**src/rtl/lsb_extractor.sv**
```systemverilog
// Recovers message words from the LSBs of audio sample frames. The first frame
// after start is a length header; that many payload words follow on a valid/ready stream.
module lsb_extractor #(
  parameter int BPS        = 16,
  parameter int FRAME_SIZE = 8
) (
  input  logic                      clk,
  input  logic                      rst_n,
  input  logic                      start,
  input  logic [FRAME_SIZE*BPS-1:0] in_frame,
  input  logic                      in_valid,
  output logic                      in_ready,
  output logic [FRAME_SIZE-1:0]     out_message,
  output logic                      out_valid,
  output logic                      out_last,
  input  logic                      out_ready,
  output logic                      busy,
  output logic                      done,
  output logic [FRAME_SIZE-1:0]     length
);

  // state   | meaning
  // IDLE    | waiting for start after reset
  // HEADER  | accepting the length header frame
  // PAYLOAD | extracting payload frames into the output register
  // DONE    | message complete; waiting for start to re-arm
  typedef enum logic [1:0] {
    S_IDLE,
    S_HEADER,
    S_PAYLOAD,
    S_DONE
  } state_t;

  state_t                state;
  logic [FRAME_SIZE-1:0] remaining;
  logic [FRAME_SIZE-1:0] lsb;
  logic                  in_xfer;
  logic                  out_xfer;

  always_comb begin
    lsb = '0;
    for (int k = 0; k < FRAME_SIZE; k++) begin
      lsb[k] = in_frame[k*BPS];
    end
  end

  // The output register may be refilled in the same cycle it drains.
  always_comb begin
    in_ready = 1'b0;
    case (state)
      S_HEADER:  in_ready = 1'b1;
      S_PAYLOAD: in_ready = (remaining != '0) && (!out_valid || out_ready);
      default:   in_ready = 1'b0;
    endcase
  end

  assign in_xfer  = in_valid && in_ready;
  assign out_xfer = out_valid && out_ready;
  assign busy     = (state == S_HEADER) || (state == S_PAYLOAD);

  always_ff @(posedge clk) begin
    if (!rst_n) begin
      state       <= S_IDLE;
      remaining   <= '0;
      length      <= '0;
      out_message <= '0;
      out_valid   <= 1'b0;
      out_last    <= 1'b0;
      done        <= 1'b0;
    end else begin
      done <= 1'b0;
      case (state)
        S_IDLE: begin
          if (start) state <= S_HEADER;
        end
        S_HEADER: begin
          if (in_xfer) begin
            length    <= lsb;
            remaining <= lsb;
            if (lsb == '0) begin
              state <= S_DONE;
              done  <= 1'b1;
            end else begin
              state <= S_PAYLOAD;
            end
          end
        end
        S_PAYLOAD: begin
          // in_xfer implies remaining != 0, so the decrement never wraps.
          if (in_xfer) begin
            out_message <= lsb;
            out_valid   <= 1'b1;
            out_last    <= (remaining == FRAME_SIZE'(1));
            remaining   <= remaining - FRAME_SIZE'(1);
          end else if (out_xfer) begin
            out_valid <= 1'b0;
            out_last  <= 1'b0;
            if (out_last) begin
              state <= S_DONE;
              done  <= 1'b1;
            end
          end
        end
        S_DONE: begin
          out_valid <= 1'b0;
          out_last  <= 1'b0;
          if (start) state <= S_HEADER;
        end
        default: state <= S_IDLE;
      endcase
    end
  end

endmodule

```
**config.mk**
```make
export PLATFORM = asap7
export DESIGN_NAME = lsb_extractor
export DESIGN_NICKNAME = d
export VERILOG_FILES = /design/src/rtl/lsb_extractor.sv
export SDC_FILE = /design/constraint.sdc
export NUM_CORES = 1
export LEC_CHECK = 0
export ABC_AREA = 1
export BUFFER_PORTS_ARGS = -buffer_cell BUFx2_ASAP7_75t_R
export CELL_PAD_IN_SITES_DETAIL_PLACEMENT = 0
export CELL_PAD_IN_SITES_GLOBAL_PLACEMENT = 2
export CORE_MARGIN = 1
export CORE_UTILIZATION = 22
export CORNER = TC
export DETAILED_ROUTE_END_ITERATION = 6
export PLACE_DENSITY = 0.77
export SYNTH_ARGS = -nofsm -noshare
export SYNTH_HDL_FRONTEND = slang
export SYNTH_SLANG_ARGS = --single-unit
```
**constraint.sdc**
```tcl
# times in ps, capacitances in fF
create_clock -name clk -period 330 [get_ports clk]
set_input_delay 16.5 -clock clk [delete_from_list [all_inputs] [get_ports clk]]
set_output_delay 16.5 -clock clk [all_outputs]
set_load 1 [all_outputs]
```
==> summary.md, run 1 <==
| Metric | Value |
|---|---|
| Status | finished, final reports clean |
| PostCTS Resize Cnt | 0 |
| Final wirelength | about 510 microns |
| Die W | roughly 13 microns |
| Syn Area/Cell | 0.120 sq um |
| Crit-path cells | AND2x2 -> NAND2x1 -> OAI21x1 -> AOI21x1 -> NAND2x2 -> AND2x2 -> NOR2x2 |
| M4 WL | roughly 35 microns |
| CP Max Fanout | 17 |
| Longest Clk Path Bufs | 2 |
| Diodes inserted | 0 |
| Leakage | 25.9 nW |
| M3 wire length | 207 microns |
| Io pins | 154 |
| Crit. End Element | flip-flop |
| Clock Skews | ~4.3 ps |
| Sequential cell fraction of total power | 34.1% |
| Slowest CP cell | DFFHQNx1 |
| Synth area leader | DFFHQNx1 |
| Wire per inst | 1.52 microns |
| DRC | 0 |
| RSZ-0062 raised after global routing | false |
| Total negative slack | 0 ps |
| Setup bufs post-CTS | 0 |
| R2R depth | 7 |
| Power Dens Cells | 15200 nW/um^2 |
| Max Slew Vio Count | 0 |
| Antenna-violating nets left | 0 |
| Global-route wire length before repair | 839 microns |
| Crit path top cell by count | AND2x2 |
| Post-synth ARST share | 0% |
| Hpwl dp | 411 microns |
| Vias | roughly 1800 |
| Part of the cycle the worst path needs | between 90 and 100% |
| Synth Cell Area | approximately 25 sq um |
| Starting density of the core | between 20% and 30% |
| Worst hold slack | 6.39 ps |
| Total internal power | 264 uW |
| Top FF cell, synth | DFFHQNx1 |
| Largest net degree at the start of global routing | 21 |
| Root Buffer | BUFx2 |
| Cell with the most instances after synthesis | INVx1 |
| Total Power | between 400 and 500 uW |
| Reg2reg setup slack | 29 ps |
| Final setup vio count | 0 |
| Wl on M2 | 253 microns |
| Combinational Power Share | 52.4% |
| Vias in the first global route | 1715 |
| WP data required | 368 ps |
| Cells after Synth | 207 |
| Placed insts | around 320 |
| Final Hold Vio Count | 0 |
| Final GP Congestion | 0.539 |
| Post-Synthesis Net Count | 340 |
| Sequential fraction of the synthesis area | 34.1% |
| Clk slew on worst S/H paths | between 30 and 40 ps |
| Layout net count | about 390 |
| Crit path depth | 7 |
| Core Region | 111 sq um |
| Num rows | 39 |
| Maximum vdd drop | ~0.0035 V |
| Sw frac | 43.1% |
| Chip Height | ~13 microns |
| WP data arrival | 339 ps |
| Peak Freq | 3320 MHz |
| Synth warn | 1 |
| Hold WC Path Type | in2reg |
| Crit path time final | 301 ps |
| Critical path origin | remaining[5] |
| Crit-path leading delay family | simple AND/OR/NAND/NOR gates |
| IO buf count | 33 |
| Worst Setup EP | out_message[2] |
| Crit path buf inv count | 0 |
| List of most frequent post-synthesis cells | INVx1, DFFHQNx1, NAND2x1, OAI21x1, NOR2x1 |
| H-tree depth | 2 |
| Gr usage total | roughly 4.1% |
| Detailed Route Iter0 Violations | 35 |
| Share of cells above drive strength 1 | between 30% and 40% |
| CTS sink count | 29 |
| Die ar. | about 160 sq um |
| CTS tree | built |
| Yosys cell types | 28 |
| Drt pass-1 iters | 2 |
| NetSw | 200 uW |
| Synth-to-layout area growth | 23.3% |
| Worst slew pin tran | 103 ps |
| Setup Crit Path Kind | reg2reg |
| Critical path startpoint category | flip-flop |
| Grt total ovfl | 0 |
| Reg2reg start | remaining[5] |
| Vias per cell | 5.33 |
| Critical R2R Capture | out_message[2] |
| Final cell count without fillers | 335 |
| Inserted Clock Buffers | 5 |
| Relative slew margins | 67.9% |
| Max-cap viol count | 0 |
| Max incr delay on CP | 70 ps |
| Synth area leaders | DFFHQNx1, OAI21x1, INVx1 |
| Skew-Pair Late Insertion Delay | between 50 and 60 ps |
| Clock power share | 13.5% |
| Post-synth top area share | between 30% and 40% |
| Yosys reg bits | 29 |
-- flip-flops by register name (all words and copies together) (netlist names) --
| register | cells |
|---|---|
| out_last | 1 |
| out_message | 8 |
| remaining | 8 |
| out_valid | 1 |
| done | 1 |
| length | 8 |
| state | 2 |
-- cell type report --
class | count | area (sq um)
Inverter | 42 | 1.92
Timing Repair Buffer | 49 | 3.69
Clock inverter | 1 | 0.0729
Clock buffer | 7 | 0.554
Fill cell | 549 | 80.9
Sequential cell | 29 | 8.46
Tap cell | 78 | 2.27
Multi-Input combinational cell | 129 | 13.6
-- power by group through the flow --
stage / logic (mW) / clock network, mW / registers, mW
final: 0.243 / 0.0627 / 0.158
after global placement: 0.243 / 0 / 0.163
after CTS: 0.246 / 0.0640 / 0.159
after floorplan: 0.197 / 0 / 0.166
after detailed placement: 0.243 / 0 / 0.164
after global routing: 0.257 / 0.0683 / 0.160
-- worst min path at each step --
stage | depth (start not counted) | endpoint | start
3_3_place_gp | 3 | out_message[5] | in_frame[80]
3_5_place_dp | 3 | out_message[0] | in_frame[0]
4_1_cts | 3 | remaining[0] | in_valid
5_1_grt | 4 | out_message[1] | in_frame[16]
6_report | 3 | remaining[0] | in_valid
2_1_floorplan | 2 | out_message[1] | in_frame[16]
-- what timing repair did --
item / 4_1_cts / 5_1_grt
hold buffers: 8 / 0
setup endpoints to repair: 0 / 0
endpoints found under the hold margin: 9 / 0
-- metrics by stage --
stage	util (%)	instance area [sq um]	setup slack [ps]
6_report	27.4	30.6	29.2
3_3_place_gp	26.4	29.4	31.3
5_1_grt	27.4	30.6	17.1
4_1_cts	27.4	30.6	28.8
3_5_place_dp	26.4	29.4	29.4
2_1_floorplan	-	24.8	52.3
-- placed cells by master (no fill, tap or decap), types with 2 or more instances in the layout --
cell      instances
AO21x1            8
NOR2x1           18
BUFx3             8
OA211x2           7
NAND2x1          19
OR3x1             4
INVx3             2
AOI21x1          13
OAI21x1          19
BUFx2            47
OR4x1             2
NAND3x1           3
OA21x2            5
NOR2x2            9
INVx1            40
AND2x2           13
DFFHQNx1         29
NAND2x2           2
-- worst min-delay path, stage by stage --
cell	delay [ps]
BUFx2	19
OAI21x1	24
AOI21x1	14
-- cell families (layout without fill, tap and decap cells) --
logic type	after synthesis	count (layout)	share of synthesized area (%)
and+or+nand+nor	74	74	30.0
AOI/OAI and AO/OA	55	55	24.9
buffers and inverters	49	99	11.0
DFF	29	29	34.1
-- layer usage --
metal / track usage (%) / vias up / part of all wire [%]
M5: 1.22 / 0 / 2.5
M3: 6.69 / 70 / 41
M7: 0 / - / 0
M6: 0 / 0 / 0
M2: 10.9 / 951 / 50
M1: - / 748 / -
M4: 1.63 / 18 / 6.9
No activity file was read; power rests on OpenSTA's default activity.
==> inputs of run 2 (changes only) <==
--- a/config.mk
+++ b/config.mk
@@ -6,6 +6,7 @@
 export NUM_CORES = 1
 export LEC_CHECK = 0
 export ABC_AREA = 1
+export ABC_CLOCK_PERIOD_IN_PS = 330
 export BUFFER_PORTS_ARGS = -buffer_cell BUFx2_ASAP7_75t_R
 export CELL_PAD_IN_SITES_DETAIL_PLACEMENT = 0
 export CELL_PAD_IN_SITES_GLOBAL_PLACEMENT = 2
@@ -13,7 +14,7 @@
 export CORE_UTILIZATION = 22
 export CORNER = TC
 export DETAILED_ROUTE_END_ITERATION = 6
-export PLACE_DENSITY = 0.77
+export PLACE_DENSITY = 0.88
 export SYNTH_ARGS = -nofsm -noshare
 export SYNTH_HDL_FRONTEND = slang
 export SYNTH_SLANG_ARGS = --single-unit
==> run 2 against run 1 <==
- sequential share of layout area fell by 0.13 points
- combinational power about the same
- largest cell class unchanged
- clock skew decreased by 0.93 ps
- wire length shrank 3.7%
- sequential cell count unchanged
- register-to-register slack got worse by 2 ps
- cell count decreased by 0.30%
- total power is 2.9% higher
- maximum frequency shrank 0.53%
- first-iteration DRC count is 20% higher
==> summary.md, run 2 (synthesis gave the netlist of run 1 again) <==
| Metric | Value |
|---|---|
| Diodes inserted | 0 |
| Hold path startpoint | rst_n |
| WP data required | 369 ps |
| End of the worst hold path | remaining[2] |
| Status | finished, final reports clean |
| Skew-Pair Late Insertion Delay | 50 ps |
| Max-cap viol count | 0 |
| Maximum vdd drop | 0.00393 V |
| # fillers | 519 |
| Max Slew Vio Count | 0 |
| Wire per inst | ~1.5 microns |
| Final wirelength | 491 microns |
| Hold WC Path Type | in2reg |
| Worst slew pin tran | 96.3 ps |
| Register Area | 8.46 sq um |
| Num rows | 39 |
| Detailed Route Iter0 Violations | 42 |
| Antenna-violating nets left | 0 |
| Starting density of the core | between 20 and 25% |
| DRC | 0 |
| WHS Path Cells | 3 |
| R2R depth | 7 |
| Reg2reg start | remaining[5] |
| Relative slew margins | 69.9% |
| DP Area | 29.3 sq um |
| H-tree depth | 2 |
| Total negative slack | 0 ps |
| Placed insts | 318 |
| Die ar. | 159 sq um |
| Synth-to-layout area growth | 23.9% |
| Worst hold slack | between 4 and 5 ps |
| Vias | ~1800 |
| WP data arrival | ~340 ps |
| IO buf count | 33 |
| Commonest cells after routing, fill and taps aside | BUFx2, INVx1, DFFHQNx1 |
| Critical R2R Capture | out_message[3] |
| Top Registers | length (8), out_message (8), remaining (8) |
| Reg2reg setup slack | about 28 ps |
| Share of cells above drive strength 1 | 37.5% |
| Leakage | 26.2 nW |
| Vias in the first global route | about 1700 |
| Final GP Congestion | 0.540 |
| Clk slew on worst S/H paths | 29 ps |
| CP Max Fanout | 17 |
| Critical path startpoint category | flip-flop |
| Peak Freq | between 3000 and 4000 MHz |
| Part of the cycle the worst path needs | 91.6% |
| Vias per cell | between 5 and 6 |
| Final Hold Vio Count | 0 |
| Multi-input logic area | 13.6 sq um |
| CTS tree | built |
| Layout net count | 388 |
| Setup Crit Path Kind | reg2reg |
| RSZ-0062 raised after global routing | false |
| Longest Clk Path Bufs | 2 |
| Most common cell after layout, fill and taps aside | BUFx2 |
| CTS sink count | 29 |
| Core Region | approximately 110 sq um |
| Crit. End Element | flip-flop |
| Chip Height | ~13 microns |
| Design Area, Final | 30.7 sq um |
| Drt pass-1 iters | 4 |
| Root Buffer | BUFx2 |
| Gr usage total | 3.93% |
| PostCTS Resize Cnt | 0 |
| Final cell count without fillers | 334 |
| Clock Skews | ~3.4 ps |
| Power Dens Cells | 15500 nW/um^2 |
| Hpwl dp | approximately 400 microns |
| Io pins | about 150 |
| Largest net degree at the start of global routing | 20 |
| Die W | roughly 13 microns |
| Final setup vio count | 0 |
| Inserted Clock Buffers | 5 |
| Global-route wire length before repair | 798 microns |
| Grt total ovfl | 0 |
| Crit path time final | 302 ps |
-- run 2: changes by cell type in the layout (fill, tap and decap cells not counted) --
cell    change
INVx3       -1
BUFx3       -2
BUFx2       -1
BUFx10      +1
BUFx4f      +1
BUFx6f      +1
-- run 2: critical path, cell delays in order (launching register included) --
cell and delay (ps):
DFFHQNx1 69, AND2x2 34, NAND2x1 18, OAI21x1 16, AOI21x1 47, NAND2x2 51, AND2x2 40, NOR2x2 10
-- run 2: worst max-delay path by stage --
stage	to	start	depth (start not counted)
floorplan	out_message[0]	state[1]	9
global placement	out_message[4]	remaining[5]	7
detailed placement	out_message[4]	remaining[5]	7
CTS	out_message[3]	remaining[5]	7
global route	out_message[3]	remaining[5]	7
finish	out_message[3]	remaining[5]	7
-- run 2: final cells by class --
type | count | share of cell area, %
Clock buffer | 8 | 2.61
Multi-Input combinational cell | 129 | 44.3
Timing Repair Buffer | 48 | 11.9
Inverter | 42 | 6.26
Sequential cell | 29 | 27.5
Tap cell | 78 | 7.40
-- run 2: per-layer routing --
layer	vias up	wire length (microns)	GRT usage, %
M1	746	-	-
M2	901	235	9.82
M3	86	193	6.28
M4	18	45	2.05
M5	0	17	1.40
M6	0	0	0
M7	-	0	0
-- run 2: per-stage QoR --
step	worst slack (ps)	power, mW	util, %
2_1_floorplan	52.3	0.363	-
3_3_place_gp	27.5	0.404	26.3
3_5_place_dp	26.9	0.405	26.3
4_1_cts	26.1	0.480	27.6
5_1_grt	15.5	0.497	27.6
6_report	27.6	0.477	27.6
-- run 2: report_power, final --
group | internal, mW | switching [mW]
clock | 0.0390 | 0.0376
combinational | 0.0967 | 0.146
sequential | 0.142 | 0.0164
total | 0.278 | 0.200
-- run 2: what timing repair did --
| action | in CTS | in global routing |
|---|---|---|
| setup buffers | 0 | 0 |
| endpoints found under the setup margin | 0 | 0 |
| hold buffers | 8 | 0 |
| endpoints found under the hold margin | 9 | 0 |
==> inputs of run 3 (changes only) <==
--- a/config.mk
+++ b/config.mk
@@ -10,6 +10,7 @@
 export BUFFER_PORTS_ARGS = -buffer_cell BUFx2_ASAP7_75t_R
 export CELL_PAD_IN_SITES_DETAIL_PLACEMENT = 0
 export CELL_PAD_IN_SITES_GLOBAL_PLACEMENT = 2
+export CORE_ASPECT_RATIO = 1.4
 export CORE_MARGIN = 1
 export CORE_UTILIZATION = 22
 export CORNER = TC
==> run 3 against run 2 <==
- setup slack better by 10 ps
- clock-buffer cell count is 1 lower
- critical path depth stayed put
- sequential power hardly changed
- global-route usage is 0.24 points higher
- combinational power hardly changed
- sequential share of layout area is 0.52 points lower
- worst hold slack worse by 2.6 ps
- clock skew is 0.35 ps lower
- first-iteration DRC count is 38% lower
- register-to-register slack better by 10 ps
- clock power is 37% higher
==> summary.md, run 3 (synthesis gave the netlist of run 1 again) <==
| Metric | Value |
|---|---|
| Top Registers | length (8), out_message (8), remaining (8) |
| Power Dens Cells | 16100 nW/um^2 |
| DRC | 0 |
| Clock Skews | 3.05 ps |
| M3 wire length | 255 microns |
| Final Hold Vio Count | 0 |
| Hold WC Path Type | in2reg |
| Gr usage total | 4.17% |
| CTS tree | built |
| Antenna-violating nets left | 0 |
| Global-route wire length before repair | 833 microns |
| Skew-Pair Late Insertion Delay | about 55 ps |
| Vias per cell | slightly above 5 |
| Hpwl dp | about 400 microns |
| Grt total ovfl | 0 |
| Critical path startpoint category | flip-flop |
| Starting density of the core | 22.4% |
| Root Buffer | BUFx4 |
| Largest net degree at the start of global routing | 20 |
| Leakage | about 27 nW |
| Final GP Congestion | approximately 0.5 |
| Io pins | 154 |
| Die ar. | 160 sq um |
| Slowest CP cell | DFFHQNx1 |
| Max Slew Vio Count | 0 |
| Drt pass-1 iters | 5 |
| CTS sink count | 29 |
| Clk slew on worst S/H paths | 21 ps |
| Worst slew pin tran | 112 ps |
| # fillers | between 500 and 600 |
| WP data required | 374 ps |
| H-tree depth | 2 |
| Crit path buf inv count | 0 |
| Diodes inserted | 0 |
| Final setup vio count | 0 |
| Max incr delay on CP | 67 ps |
| RSZ-0062 raised after global routing | false |
| PostCTS Resize Cnt | 0 |
| Setup WS post-layout | 37.8 ps |
| Crit. End Element | flip-flop |
| Wire per inst | 1.46 microns |
| Post-CTS Hold Buffers | 8 |
| Fin util | 28.3% |
| Inserted Clock Buffers | 5 |
| Status | finished, final reports clean |
| Chip Height | roughly 15 microns |
| Relative slew margins | 65.1% |
| M4 WL | 40 microns |
| Setup bufs post-CTS | 0 |
| Core Region | 111 sq um |
| Pre-CTS setup slack | 32.7 ps |
| IO buf count | 33 |
| Final wirelength | ~510 microns |
| Maximum vdd drop | 0.00303 V |
| Commonest cells after routing, fill and taps aside | BUFx2, INVx1, DFFHQNx1 |
| Peak Freq | 3420 MHz |
| Num rows | 46 |
| Wl on M2 | around 200 microns |
| Design Area, Final | between 30 and 40 sq um |
| Max-cap viol count | 0 |
| Worst hold slack | roughly 1.6 ps |
| Part of the cycle the worst path needs | approximately nine tenths |
| Most common cell after layout, fill and taps aside | BUFx2 |
| Layout net count | 387 |
| Detailed Route Iter0 Violations | 26 |
| WP data arrival | about 340 ps |
| Crit-path cells | AND2x2 -> NAND2x1 -> OAI21x1 -> AOI21x1 -> NAND2x2 -> AND2x2 -> NOR2x2 |
| Crit path time final | 292 ps |
| Vias in the first global route | 1788 |
| Setup Crit Path Kind | reg2reg |
| Longest Clk Path Bufs | 2 |
| CP Max Fanout | 17 |
| Total negative slack | 0 ps |
| Die W | 11.0 microns |
| Synth-to-layout area growth | 26.3% |
| DP Area | 29.6 sq um |
| Crit path top cell by count | AND2x2 |
| Share of cells above drive strength 1 | 37.3% |
| Vias | 1753 |
| Crit-path leading delay family | simple AND/OR/NAND/NOR gates |
[run 3: per-layer routing]
layer	GRT usage [%]	vias to the layer above	part of all wire, %
M7	0	-	0
M6	0	0	0
M5	1.73	0	3.3
M4	1.80	16	7.9
M3	8.54	86	50
M2	8.22	907	38
M1	-	744	-
[run 3: cell type report]
type | count | area, sq um | area share (%)
multi-input cells | 129 | 13.6 | 43.5
repair buffers | 47 | 3.51 | 11.2
clock inverters | 1 | 0.0729 | 0.233
inverters | 42 | 1.92 | 6.14
well taps | 92 | 2.68 | 8.56
flip-flops and latches | 29 | 8.46 | 27.0
clock buffers | 7 | 1.06 | 3.40
[run 3: through the flow]
stage	instances	power (mW)
2_1_floorplan	207	0.363
3_3_place_gp	331	0.403
3_5_place_dp	331	0.404
4_1_cts	347	0.509
5_1_grt	347	0.526
6_report	347	0.504
[run 3: power by group]
part / internal, mW / switching (mW)
registers: 0.142 / 0.0165
clock network: 0.0641 / 0.0407
logic: 0.0951 / 0.145
total: 0.301 / 0.203
[run 3: final timing paths]
path                startpoint              to  slack [ps]  depth (start not counted)
setup / recovery  remaining[5]  out_message[1]          38                          7
hold / removal        in_valid    remaining[0]           2                          3
hold reg to reg   remaining[5]    remaining[5]          62                          1
setup reg to reg  remaining[5]  out_message[1]          38                          7
[run 3: tightest hold or removal path, cell delays in order]
cell and delay, ps:
BUFx2 18, OAI21x1 23, AOI21x1 13
